--- src/rtl/alu_pkg.sv ---
// Shared opcodes, FSM state encoding and the reference ALU function
// used by the 4-bit ALU operand/opcode initiator.
package alu_pkg;

  localparam logic [2:0] OP_ADD = 3'b000;
  localparam logic [2:0] OP_SUB = 3'b001;
  localparam logic [2:0] OP_AND = 3'b010;
  localparam logic [2:0] OP_DIV = 3'b011;
  localparam logic [2:0] OP_OR  = 3'b100;
  localparam logic [2:0] OP_MUL = 3'b101;

  localparam int CMD_W = 11;

  typedef logic [1:0] state_t;

  localparam state_t ST_IDLE = 2'd0;
  localparam state_t ST_WAIT = 2'd1;
  localparam state_t ST_RESP = 2'd2;

  function automatic logic [7:0] alu_golden(
    input logic [2:0] op,
    input logic [3:0] a,
    input logic [3:0] b
  );
    logic [7:0] ea;
    logic [7:0] eb;
    logic [7:0] res;
    ea  = {4'h0, a};
    eb  = {4'h0, b};
    res = 8'h00;
    case (op)
      OP_ADD: res = ea + eb;
      OP_SUB: res = ea - eb;
      OP_AND: res = ea & eb;
      OP_DIV: res = (b == 4'h0) ? 8'h00 : ea / eb;
      OP_OR:  res = ea | eb;
      OP_MUL: res = ea * eb;
      default: res = 8'h00;
    endcase
    return res;
  endfunction

endpackage

--- src/rtl/alu_cmd_fifo.sv ---
// Synchronous command FIFO; pointers carry one extra wrap bit so
// full and empty are told apart without a separate counter.
module alu_cmd_fifo
  import alu_pkg::*;
#(
  parameter int DEPTH = 4,
  parameter int W     = CMD_W
) (
  input  logic         clk,
  input  logic         rst,
  input  logic         i_push,
  input  logic         i_pop,
  input  logic [W-1:0] i_data,
  output logic [W-1:0] o_data,
  output logic         o_full,
  output logic         o_empty
);

  localparam int AW = $clog2(DEPTH);

  logic [AW:0]  r_wr;
  logic [AW:0]  r_rd;
  logic [W-1:0] r_mem [DEPTH];
  logic         w_push;
  logic         w_pop;

  assign o_empty = (r_wr == r_rd);
  assign o_full  = (r_wr[AW] != r_rd[AW]) &&
                   (r_wr[AW-1:0] == r_rd[AW-1:0]);

  // A full FIFO refuses a push even when a pop frees a slot this edge.
  assign w_push = i_push & ~o_full;
  assign w_pop  = i_pop  & ~o_empty;
  assign o_data = r_mem[r_rd[AW-1:0]];

  always_ff @(posedge clk) begin
    if (rst) begin
      r_wr <= '0;
      r_rd <= '0;
    end else begin
      if (w_push) r_wr <= r_wr + 1'b1;
      if (w_pop)  r_rd <= r_rd + 1'b1;
    end
  end

  always_ff @(posedge clk) begin
    if (w_push) r_mem[r_wr[AW-1:0]] <= i_data;
  end

endmodule

--- src/rtl/alu_op_initiator.sv ---
// Drives queued {op,a,b} commands onto the ALU and returns results.
// Optional golden-model checker enabled with `define ALU_CHECK_EN.
module alu_op_initiator
  import alu_pkg::*;
#(
  parameter int DEPTH   = 4,
  parameter int ALU_LAT = 1
) (
  input  logic       clk,
  input  logic       rst,
  input  logic       cmd_valid,
  output logic       cmd_ready,
  input  logic [2:0] cmd_op,
  input  logic [3:0] cmd_a,
  input  logic [3:0] cmd_b,
  output logic [3:0] alu_a,
  output logic [3:0] alu_b,
  output logic [2:0] alu_op,
  input  logic [7:0] alu_result,
  output logic       rsp_valid,
  input  logic       rsp_ready,
  output logic [7:0] rsp_data,
  output logic [2:0] rsp_op,
  output logic       rsp_err
);

  localparam int CW = $clog2(ALU_LAT + 2);
  localparam logic [CW-1:0] LOAD = CW'(ALU_LAT + 1);
  localparam logic [CW-1:0] ONE  = CW'(1);

  state_t          r_state;
  logic [CW-1:0]   r_cnt;
  logic [3:0]      r_alu_a;
  logic [3:0]      r_alu_b;
  logic [2:0]      r_alu_op;
  logic [7:0]      r_rsp_data;
  logic [2:0]      r_rsp_op;

  logic [CMD_W-1:0] w_head;
  logic             w_full;
  logic             w_empty;
  logic             w_pop;
  logic             w_capture;
  logic [2:0]       w_head_op;
  logic [3:0]       w_head_a;
  logic [3:0]       w_head_b;

  alu_cmd_fifo #(
    .DEPTH (DEPTH),
    .W     (CMD_W)
  ) u_fifo (
    .clk     (clk),
    .rst     (rst),
    .i_push  (cmd_valid),
    .i_pop   (w_pop),
    .i_data  ({cmd_op, cmd_a, cmd_b}),
    .o_data  (w_head),
    .o_full  (w_full),
    .o_empty (w_empty)
  );

  assign w_head_op = w_head[10:8];
  assign w_head_a  = w_head[7:4];
  assign w_head_b  = w_head[3:0];

  assign w_pop = ~w_empty &
                 ((r_state == ST_IDLE) |
                  ((r_state == ST_RESP) & rsp_ready));

  assign w_capture = (r_state == ST_WAIT) && (r_cnt == ONE);

  assign cmd_ready = ~w_full;
  assign rsp_valid = (r_state == ST_RESP);
  assign alu_a     = r_alu_a;
  assign alu_b     = r_alu_b;
  assign alu_op    = r_alu_op;
  assign rsp_data  = r_rsp_data;
  assign rsp_op    = r_rsp_op;

  always_ff @(posedge clk) begin
    if (rst) begin
      r_state    <= ST_IDLE;
      r_cnt      <= '0;
      r_alu_a    <= '0;
      r_alu_b    <= '0;
      r_alu_op   <= '0;
      r_rsp_data <= '0;
      r_rsp_op   <= '0;
    end else begin
      if (w_pop) begin
        r_alu_a  <= w_head_a;
        r_alu_b  <= w_head_b;
        r_alu_op <= w_head_op;
        r_cnt    <= LOAD;
        r_state  <= ST_WAIT;
      end
      unique case (r_state)
        ST_WAIT: begin
          r_cnt <= r_cnt - ONE;
          if (w_capture) begin
            r_rsp_data <= alu_result;
            r_rsp_op   <= r_alu_op;
            r_state    <= ST_RESP;
          end
        end
        ST_RESP: begin
          if (rsp_ready && w_empty) r_state <= ST_IDLE;
        end
        default: ;
      endcase
    end
  end

`ifdef ALU_CHECK_EN
  logic [7:0] r_expected;
  logic       r_skip;
  logic       r_err;

  // Divide by zero has no defined result, so it is never flagged.
  always_ff @(posedge clk) begin
    if (rst) begin
      r_expected <= '0;
      r_skip     <= 1'b0;
      r_err      <= 1'b0;
    end else begin
      if (w_pop) begin
        r_expected <= alu_golden(w_head_op, w_head_a, w_head_b);
        r_skip     <= (w_head_op == OP_DIV) && (w_head_b == 4'h0);
      end
      if (w_capture) r_err <= ~r_skip & (alu_result != r_expected);
    end
  end

  assign rsp_err = r_err;
`else
  assign rsp_err = 1'b0;
`endif

endmodule
--- config.mk ---
export PLATFORM = asap7
export DESIGN_NAME = alu_op_initiator
export DESIGN_NICKNAME = d
export VERILOG_FILES = /design/src/rtl/alu_pkg.sv /design/src/rtl/alu_cmd_fifo.sv /design/src/rtl/alu_op_initiator.sv
export SDC_FILE = /design/constraint.sdc
export NUM_CORES = 1
export LEC_CHECK = 0
export BUFFER_PORTS_ARGS = -buffer_cell BUFx2_ASAP7_75t_R
export CAP_MARGIN = 10
export CORE_MARGIN = 1
export CORE_UTILIZATION = 40
export CORNER = TC
export DETAILED_ROUTE_END_ITERATION = 10
export PLACE_DENSITY = 0.69
export RECOVER_POWER = 100
export SLEW_MARGIN = 40
export SYNTH_ARGS = -nofsm -noshare
export SYNTH_HDL_FRONTEND = slang
export SYNTH_SLANG_ARGS = --single-unit
--- constraint.sdc ---
# times in ps, capacitances in fF
create_clock -name clk -period 320 [get_ports clk]
set_input_delay 64 -clock clk [delete_from_list [all_inputs] [get_ports clk]]
set_output_delay 64 -clock clk [all_outputs]
set_load 10 [all_outputs]
Word-level counts from Yosys, hierarchy flattened
Memory sizes are Yosys's and may differ from the RTL's. A register that Yosys moved wholly into a read port is not among the register bits.
Cells that the tools add are included.
{"block": "op_classes", "add_sub_neg": 3, "n_eq_ne": 6, "mux": 8, "bitwise_logic": 7, "n_reduce_logical": 6}
{"op": "$mux W2", "n": 5}
{"op": "$add A3 B1 Y3 const B", "n": 2}
{"op": "$and A1 B1 Y1", "n": 4}
{"op": "$eq A2 B1 Y1 const B", "n": 2}
{"op": "$pmux W2 S2", "n": 1}
{"op": "$eq A3 B3 Y1", "n": 1}
{"op": "$logic_and A1 B1 Y1", "n": 3}
{"op": "$eq A2 B2 Y1", "n": 1}
{"op": "$eq A2 B2 Y1 const B", "n": 1}
{"op": "$logic_not A2 Y1", "n": 1}
{"op": "$mux W1", "n": 2}
{"op": "$not A1 Y1", "n": 2}
{"op": "$reduce_and A2 Y1", "n": 1}
{"op": "$reduce_bool A2 Y1", "n": 1}
{"op": "$sub A2 B1 Y2 const B", "n": 1}
{"op": "$ne A1 B1 Y1", "n": 1}
{"op": "$or A1 B1 Y1", "n": 1}
{"block": "totals", "ff_bits": 21, "ramBits": 44, "input_bits": 23, "out_inout_bits": 25, "elab_cells": 37, "memories": 1}
{"memory": "u_fifo.r_mem", "depth": 4, "width": 11, "read_ports": 1, "rd_clocked_by_memory_dff": 1, "wr": 1, "line_no": "alu_cmd_fifo.sv:23", "rtl": "logic [W-1:0] r_mem [DEPTH];"}

Logic depth before layout (Yosys ltp)
Gate-level depths: netlist of the first run.
{"block": "logic_depth", "ltp_word": 7, "mapped_depth": 7, "mapped_depth_nobuf": 4}

Hierarchy
From an unflattened synthesis of the first run, not the netlist that was laid out.
{"block": "hier_totals", "hier_cells": 418, "hier_area_um2": 52.998}
{"module": "alu_cmd_fifo", "n_inst": 1, "cells_each": 293, "area_each_um2": 37.266, "seq_area_each_um2": 15.163}
{"module": "alu_op_initiator", "n_inst": 1, "cells_each": 125, "area_each_um2": 15.732, "seq_area_each_um2": 7.582}

Least setup slack after synthesis of the first run
No wires, ideal clock.
{"block": "synth_path", "path_kind": "register to output", "startpoint": "register u_fifo.r_rd[0]", "endpoint": "output cmd_ready", "arrival_time_ps": 174.8, "required_time_ps": 256.0, "slack_ps": 81.2, "stages_incl_launch_ff": 4, "n_path_buf": 0, "cell_sequence": "DFFHQNx1 > XNOR2x1 > AND3x1 > INVx1"}
{"block": "synth_between", "elab_chain_cells": 3}
{"element": "start: declaration", "line_no": "alu_cmd_fifo.sv:22", "rtl": "logic [AW:0] r_rd;"}
{"element": "start signal: assignment", "line_no": "alu_cmd_fifo.sv:42", "rtl": "if (w_pop) r_rd <= r_rd + 1'b1;"}
{"element": "$eq A2 B2 Y1", "line_no": "alu_cmd_fifo.sv:29", "rtl": "(r_wr[AW-1:0] == r_rd[AW-1:0]);"}
{"element": "$logic_and A1 B1 Y1", "line_no": "alu_cmd_fifo.sv:28", "rtl": "assign o_full = (r_wr[AW] != r_rd[AW]) &&"}
{"element": "$not A1 Y1", "line_no": "alu_op_initiator.sv:72", "rtl": "assign cmd_ready = ~w_full;"}
{"element": "end: declaration", "line_no": "alu_op_initiator.sv:12", "rtl": "output logic cmd_ready,"}
Every way passes these cells.

Worst setup path in the final report of the first run
{"block": "layout_path", "startpoint": "register u_fifo.r_rd[1]", "endpoint": "output cmd_ready"}
The elaborated chain is that of the path after synthesis.

==> impl_metrics.ini, run 1 <==
[status]
status = finished, final reports clean

[setup_path]
crit_arrival_ps = 242
cp.required_ps = 256
start_kind = register
critical_path.top_delay_family = flip-flops
cp.buffers_inverters = 2
cpPeakStageDelay_ps = 76
setup.worst_path.class = reg2out
cp-end-kind = primary output
worstPathCellList = XNOR2x1 -> AND3x1 -> INVx1 -> BUFx2
crit_slowest_cell = DFFHQNx2
critical_path_peak_fanout = 4

[route]
dr.pass1.iters = 3
vias = 3397
routedWlPerCell_um = 1.69
ant_nets = 0
route.m4.wl_um = 98
m2Wirelength_um = 391
wl_um = 915
drc = 0
routed_via_density = 6.28
drtIter0Drc = 47
wl_m3_um = 402

[sta]
skew_ps = 3.39
finalHoldViolations = 0
rsz0062_at_grt = no
max_freq_ghz = 3.26
drv_slew = 0
setup_viol = 0
period_minus_slack_ps = 306
tns_ps = 0
tightest_slew_ps = 136
relSlewSlack = 0.576
period_share = 0.958

[synthesis]
async_reset_ff_frac = 0
netlist.area_leader.share = 0.427
synth_area_leader_cell = DFFHQNx1
synth_area_um2 = 51.9
synthesis.nets = 430
synth.avg_cell_area_um2 = 0.128
synth_flop_cell = DFFHQNx1
ys_seq_area_frac = 0.427
ys_top_cells_by_area = DFFHQNx1 (43%), NAND2x1 (9.6%), AND3x1 (8.1%)
yosysUniqueCellTypes = 29
yosysWarnings = 1
ys_ff_latch = 76
synthCells = 407

[die]
core_um2 = 126
start_util = 0.414
num_rows = 41
die_h_um = 13.4
die_w_um = 13.4
dieArea_um2 = 179
io_pins = 48

[place]
dp_cells = 516
hpwl_um = 634
port_buffers = 46
gp_congestion = 0.544

[global_route]
grt_pass1_wl_mm = 1.49
grt_usage = 0.0655
grt_max_degree = 33
grt-ovfl-total = 0
grt_pass1_vias = 3138

[cts]
root_buffer = BUFx4
clk_latency_ps = 63
cts_max_level = 3
cts_tree = done
numCtsBuffers = 9
cts_hold_buf = 0
clkSinkCount = 76
ctsLongestPathBuffers = 2
clk_pin_slew_worst_paths_ps = 23

[final_layout]
area.growth.synth_to_final_pct = 11.1
fin_cells = 541
multi_input_area_um2 = 23.4
n_fill_cell = 643
diodes = 0
num-nets-final = 477
drive_above_1_share = 0.370
final-seq-area_um2 = 22.2

[worst_hold_path]
hold_class = in2reg

[pwr]
vdd_drop_max_uv = 3900
total_power_mw = 1.23
power.density_nw_per_um2 = 21400
p_leak_nw = 49.9

[run]
maxCapViolCount = 0
-- metal layers --
layer,vias up,global-route usage,share of wire
M1,1413,-,-
M6,0,0,0
M2,1788,0.162,0.43
M4,25,0.0227,0.11
M5,0,0.0228,0.025
M3,171,0.116,0.44
M7,-,0,0
-- logic make-up after synthesis --
family	after synthesis	share of synthesized area
AND/OR/NAND/NOR	135	0.234
buffers and inverters	96	0.120
AO/OA/AOI/OAI	91	0.193
flip-flops	76	0.427
XOR/XNOR	8	0.0258
other	1	0.000842
-- layout by cell type (no fill, tap or decap) --
master	count
DFFHQNx1	73
INVx1	65
NAND2x1	59
BUFx2	56
AND3x1	48
OA211x2	35
AO21x2	23
AO21x1	14
OA21x2	13
BUFx3	13
OR3x1	12
BUFx4	9
AND2x2	5
XNOR2x2	3
NOR2x1	3
OAI21x1	3
AND4x1	3
DFFHQNx2	3
XNOR2x1	2
XOR2x1	2
AO31x2	2
OR4x1	2
NAND3x1	2
BUFx10	2
XOR2x2	1
OA31x2	1
OR2x2	1
TIELOx1	1
INVx5	1
INVx3	1
BUFx4f	1
-- registers in the layout (all words and copies together), names as in the netlist --
| register | count |
|---|---|
| u_fifo.r_wr | 3 |
| r_state | 2 |
| u_fifo.r_mem | 44 |
| u_fifo.r_rd | 3 |
| alu_b | 4 |
| alu_op | 3 |
| alu_a | 4 |
| r_cnt | 2 |
| rsp_op | 3 |
| rsp_data | 8 |
-- what timing repair did --
item / CTS / global route
setup endpoints to repair: 1 / 1
setup buffers: 0 / 9
gates resized for setup: 2 / 0
-- synth_stat cells (all sizes together), types with 3 or more instances --
| library cell | n |
|---|---|
| XOR2 | 3 |
| INV | 65 |
| OR3 | 12 |
| NOR2 | 3 |
| AND3 | 48 |
| AO21 | 37 |
| XNOR2 | 5 |
| AND4 | 3 |
| NAND2 | 59 |
| DFFHQN | 76 |
| OA21 | 13 |
| OA211 | 35 |
| BUF | 31 |
| OAI21 | 3 |
| AND2 | 5 |
-- final cells by class --
cell class                      instances  share of cell area
Tap cell                               82              0.0414
Timing Repair Buffer                   67              0.0879
Clock buffer                           14              0.0275
Inverter                               65              0.0493
Tie cell                                1            0.000758
Sequential cell                        76               0.385
Clock inverter                          2             0.00303
Multi-Input combinational cell        234               0.405
-- through the flow --
step                      hold slack [ps]  cell area, µm²  setup slack, ps   util
after floorplan                      61.2            51.9             81.2      -
after global placement               65.0            55.4             39.1  0.441
after detailed placement             65.0            55.4             32.8  0.441
after CTS                            13.9            57.2             2.08  0.455
after global routing                 11.6            57.7             3.57  0.460
final                                15.3            57.7             13.6  0.460
-- worst paths after layout --
kind / endpoint / slack [ps] / start / cells past startpoint
setup / recovery: cmd_ready / 14 / u_fifo.r_rd[1] / 4
hold / removal: r_state[0] / 15 / rst / 2
setup reg to reg: u_fifo.r_mem[3][0] / 33 / u_fifo.r_wr[2] / 5
hold reg to reg: alu_a[1] / 65 / alu_a[1] / 2
-- power breakdown --
group          total (mW)  internal (mW)  switching [mW]  leakage, nW
Clock               0.189         0.0915          0.0975         2.17
Sequential          0.515          0.455          0.0596         17.3
Combinational       0.529          0.230           0.299         30.3
Total                1.23          0.777           0.456         49.9
Note: power is estimated with default switching activity, not from simulation.
==> run 2: changes to the inputs <==
CORE_UTILIZATION = 50   (was 40)
PLACE_DENSITY = 0.83   (was 0.69)
clock period = 270 ps   (was 320 ps; I/O delays follow)
==> run 2 against run 1 <==
The run now ends with negative setup slack unresolved. Core utilization is 14 points higher. Flip-flop and latch count unchanged. Wire length is 1.4% higher. Non-clock buffer count is 18 higher. Register-to-register slack worse by 35 ps. Critical path depth increased by 1. Clock power up 85%. Power rose by 31%. Global-route usage grew 1.2 points. Combinational power rose by 24%.
==> impl_metrics.ini, run 2 (same netlist as run 1, synthesis figures left out) <==
[cts]
clk_pin_slew_worst_paths_ps = 43
root_buffer = BUFx2
clkSinkCount = 76
clk_latency_ps = 68
cts_tree = done
ctsLongestPathBuffers = 2
cts_max_level = 3
numCtsBuffers = 9

[route]
vias = 3553
m2Wirelength_um = 368
top_layer = M5
drtIter0Drc = 113
routedWlPerCell_um = 1.68
wl_um = 928
route.m4.wl_um = 105
routed_via_density = 6.44
dr.pass1.iters = 4
wl_m3_um = 434
drc = 0
ant_nets = 0

[final_layout]
drive_above_1_share = 0.397
diodes = 0
largest_reg_flops = 44
final_common_cell = DFFHQNx1
area.growth.synth_to_final_pct = 17.2
num-nets-final = 496
final_cell_mix = DFFHQNx1 (74), INVx1 (64), BUFx2 (63)
stdcell_area_um2 = 60.9

[sta]
setup_ws_ps = -33.1
max_freq_ghz = 3.30
period_minus_slack_ps = 303
skew_ps = 6.48
period_share = 1.12
rsz0062_at_grt = yes
tns_ps = -44.2
relSlewSlack = 0.665
tightest_slew_ps = 107
drv_slew = 0
setup_viol = 11
finalHoldViolations = 0

[setup_path]
start_kind = register
worstPathCellList = BUFx3 -> XOR2x2 -> AND3x1 -> INVx1 -> BUFx6f
cp.required_ps = 216
rr_startpoint = u_fifo.r_wr[2]
cpPeakStageDelay_ps = 63
crit_path_end = cmd_ready
reg2reg_depth = 6
r2r_end = u_fifo.r_mem[0][9]
cp-end-kind = primary output
crit_arrival_ps = 249
critical_path_peak_fanout = 2
worst-path-stages = 5
setup.worst_path.class = reg2out
r2r_slack_ps = -2
critical_path.top_delay_family = flip-flops
setup.worst_path.start = u_fifo.r_wr[2]
crit_slowest_cell = DFFHQNx1
cp.buffers_inverters = 3

[global_route]
grt-ovfl-total = 0
grt_max_degree = 47
grt_pass1_wl_mm = 1.48
grt_usage = 0.0770
grt_pass1_vias = 3233

[run]
maxCapViolCount = 0

[place]
gp_congestion = 0.539
hpwl_um = 634
port_buffers = 46
dpl_cell_area_um2 = 56.0

[die]
core_um2 = 101
start_util = 0.512
die_w_um = 12.2
io_pins = 48
num_rows = 37
die_h_um = 12.2
dieArea_um2 = 149

[pwr]
p_leak_nw = 55.7
vdd_drop_max_uv = 9500
power.density_nw_per_um2 = 26500

[status]
failed_checks = negative setup slack
status = finished, violations left

[worst_hold_path]
hold_class = in2reg
run 2: changes by cell type in the layout (fill, tap and decap cells not counted), sizes merged:
| cell | previous run | this run |
|---|---|---|
| NAND2 | 59 | 60 |
| BUF | 81 | 99 |
run 2: layout make-up:
cell class	instances	area, µm²
clock inverters	2	0.190
tie cells	1	0.0437
inverters	65	2.86
repair buffers	85	7.00
multi-input cells	235	23.6
flip-flops and latches	76	22.2
well taps	74	2.16
fillers	531	40.5
clock buffers	14	2.84
run 2: worst min-delay path by stage:
stage,start,to,slack (ps),cells after the start
after floorplan,rst,r_state[0],51,1
after global placement,u_fifo.r_mem[3][10],u_fifo.r_mem[3][10],65,2
after detailed placement,alu_b[0],alu_b[0],65,2
after CTS,cmd_a[1],u_fifo.r_mem[0][5],4,2
after global routing,cmd_b[1],u_fifo.r_mem[0][1],0.2,2
final,cmd_a[2],u_fifo.r_mem[0][6],6,2
run 2: metal layers:
| layer | up-vias | track usage |
|---|---|---|
| M7 | - | 0 |
| M6 | 0 | 0 |
| M5 | 0 | 0.0238 |
| M4 | 23 | 0.0297 |
| M3 | 197 | 0.148 |
| M2 | 1880 | 0.177 |
| M1 | 1453 | - |
run 2: stage by stage:
stage,util,instances,hold slack (ps),setup slack (ps),power (mW)
2_1_floorplan,-,407,51.2,33.2,1.18
3_3_place_gp,0.552,515,64.6,14.3,1.26
3_5_place_dp,0.552,515,65.0,9.93,1.26
4_1_cts,0.590,539,3.92,-34.0,1.61
5_1_grt,0.600,552,0.243,-43.9,1.66
6_report,0.600,552,6.33,-33.1,1.61
run 2: timing repair:
item / in CTS / in global routing
pin swaps: 1 / 2
setup endpoints to repair: 2 / 28
cloned: 0 / 1
hold buffers: 1 / 8
resized for setup: 6 / 4
endpoints found under the hold margin: 1 / 8
setup buffers: 7 / 4
run 2: report_power, final:
group	internal, mW	leakage (nW)	switching [mW]	total, mW
sequential	0.538	17.3	0.0677	0.606
clock	0.220	4.43	0.130	0.350
combinational	0.291	34.0	0.367	0.657
total	1.05	55.7	0.564	1.61
==> run 3: changes to the inputs <==
CORE_UTILIZATION = 53   (was 50)
PLACE_DENSITY = 0.87   (was 0.83)
==> run 3 against run 2 <==
The run still ends with negative setup slack unresolved. Clock-buffer cell count rose by 1. Power fell by 11%. Flip-flop and latch count did not move. Highest routed layer unchanged. Sequential power barely moved. Combinational power fell by 2%. Register-to-register slack got worse by 4 ps. Worst hold slack improved by 4.0 ps. Final cell count fell by 2.4%. Wire length fell by 7.0%. First-iteration DRC count fell by 25%. Global-route usage fell by 0.11 points.
==> impl_metrics.ini, run 3 (same netlist as run 1, synthesis figures left out) <==
[status]
status = finished, violations left
failed_checks = negative setup slack

[final_layout]
final_common_cell = DFFHQNx1
num-nets-final = 485
diodes = 0
n_fill_cell = 495
final_cell_mix = DFFHQNx1 (74), INVx1 (65), BUFx2 (63)
stdcell_area_um2 = 58.2
area.growth.synth_to_final_pct = 12.1
drive_above_1_share = 0.381
largest_reg_flops = 44

[sta]
period_share = 1.09
setup_ws_ps = -24.9
setup_viol = 3
finalHoldViolations = 0
relSlewSlack = 0.649
drv_slew = 0
period_minus_slack_ps = 295
rsz0062_at_grt = yes
tightest_slew_ps = 112
max_freq_ghz = 3.39
skew_ps = 7.06

[route]
top_layer = M5
routed_via_density = 6.39
ant_nets = 0
drtIter0Drc = 85
vias = 3445
routedWlPerCell_um = 1.60
dr.pass1.iters = 4
route.m4.wl_um = 107
wl_m3_um = 400
wl_um = 863
m2Wirelength_um = 333
drc = 0

[setup_path]
crit_slowest_cell = DFFHQNx1
start_kind = register
critical_path.top_delay_family = flip-flops
setup.worst_path.class = reg2out
cp.buffers_inverters = 3
crit_arrival_ps = 241
cp.required_ps = 216
cp-end-kind = primary output
cpPeakStageDelay_ps = 60
worstPathCellList = BUFx3 -> XOR2x2 -> AND3x1 -> INVx1 -> BUFx6f
critical_path_peak_fanout = 2

[global_route]
grt_pass1_wl_mm = 1.39
grt_pass1_vias = 3100
grt-ovfl-total = 0
grt_usage = 0.0759
grt_max_degree = 47

[place]
dpl_cell_area_um2 = 55.9
gp_congestion = 0.514
hpwl_um = 609
port_buffers = 46

[cts]
numCtsBuffers = 9
clk_latency_ps = 64
cts_max_level = 3
ctsLongestPathBuffers = 2
root_buffer = BUFx2
cts_tree = done
clk_pin_slew_worst_paths_ps = 37
clkSinkCount = 76

[pwr]
p_sw_mw = 0.535
power.density_nw_per_um2 = 24600
total_power_mw = 1.43
combinationalPowerShare = 0.451
pwr-share-clk = 0.125
pwr-share-seq = 0.424
swShare = 0.374
p_int_mw = 0.897
p_leak_nw = 51.4
vdd_drop_max_uv = 7960

[run]
maxCapViolCount = 0

[die]
num_rows = 36
dieArea_um2 = 142
io_pins = 48
core_um2 = 95.5
die_w_um = 11.9
start_util = 0.543
die_h_um = 11.9

[worst_hold_path]
hold_class = in2reg
run 3: final timing paths:
check | to | start | depth (start not counted) | slack [ps]
setup / recovery | cmd_ready | u_fifo.r_wr[2] | 5 | -25
hold / removal | u_fifo.r_mem[0][7] | cmd_a[3] | 2 | 10
setup reg to reg | r_cnt[1] | u_fifo.r_wr[1] | 5 | -6
hold reg to reg | alu_b[3] | alu_b[3] | 2 | 64
run 3: timing repair:
item                                    CTS  global route
setup buffers                             6             1
hold buffers                              1             0
hold endpoints to repair                  1             0
pin swaps                                 0             6
gates resized for setup                   5             4
endpoints found under the setup margin    3            22
cloned                                    0             2
run 3: per-layer routing:
layer | up-vias | track usage
M1 | 1435 | -
M7 | - | 0
M5 | 0 | 0.0237
M3 | 181 | 0.145
M2 | 1806 | 0.179
M6 | 0 | 0
M4 | 23 | 0.0249
run 3: power groups by stage:
stage / Combinational [mW] / Sequential (mW) / Clock, mW
floorplan: 0.565 / 0.616 / 0
global placement: 0.626 / 0.624 / 0
detailed placement: 0.635 / 0.626 / 0
CTS: 0.645 / 0.608 / 0.181
global route: 0.676 / 0.614 / 0.190
finish: 0.646 / 0.607 / 0.179
run 3: worst reg2reg max path: cells and delay by family (launching register included):
| kind | cells | stage delay [ps] |
|---|---|---|
| flip-flops | 1 | 80 |
| AND/OR/NAND/NOR | 2 | 46 |
| AO/OA/AOI/OAI | 1 | 58 |
| XOR/XNOR | 1 | 35 |
| buffers and inverters | 1 | 44 |
run 3: per-stage QoR:
| stage | utilization | hold slack, ps | instances | setup TNS (ps) | setup slack, ps |
|---|---|---|---|---|---|
| final | 0.609 | 10.3 | 539 | -33.9 | -24.9 |
| after global routing | 0.609 | 3.68 | 539 | -107 | -35.3 |
| after CTS | 0.607 | 8.01 | 536 | -26.4 | -26.4 |
| after detailed placement | 0.585 | 65.6 | 513 | 0 | 3.13 |
| after global placement | 0.585 | 64.7 | 513 | 0 | 7.39 |
| after floorplan | - | 51.2 | 407 | 0 | 33.2 |
run 3: final cells by class:
type                            instances  area [µm²]  share of cell area
Multi-Input combinational cell        236        23.7               0.408
Tie cell                                1      0.0437            0.000752
Clock buffer                           15        1.27              0.0218
Clock inverter                          1      0.0729             0.00125
Tap cell                               72        2.10              0.0361
Inverter                               65        2.84              0.0488
Sequential cell                        76        22.2               0.381
Timing Repair Buffer                   73        5.95               0.102
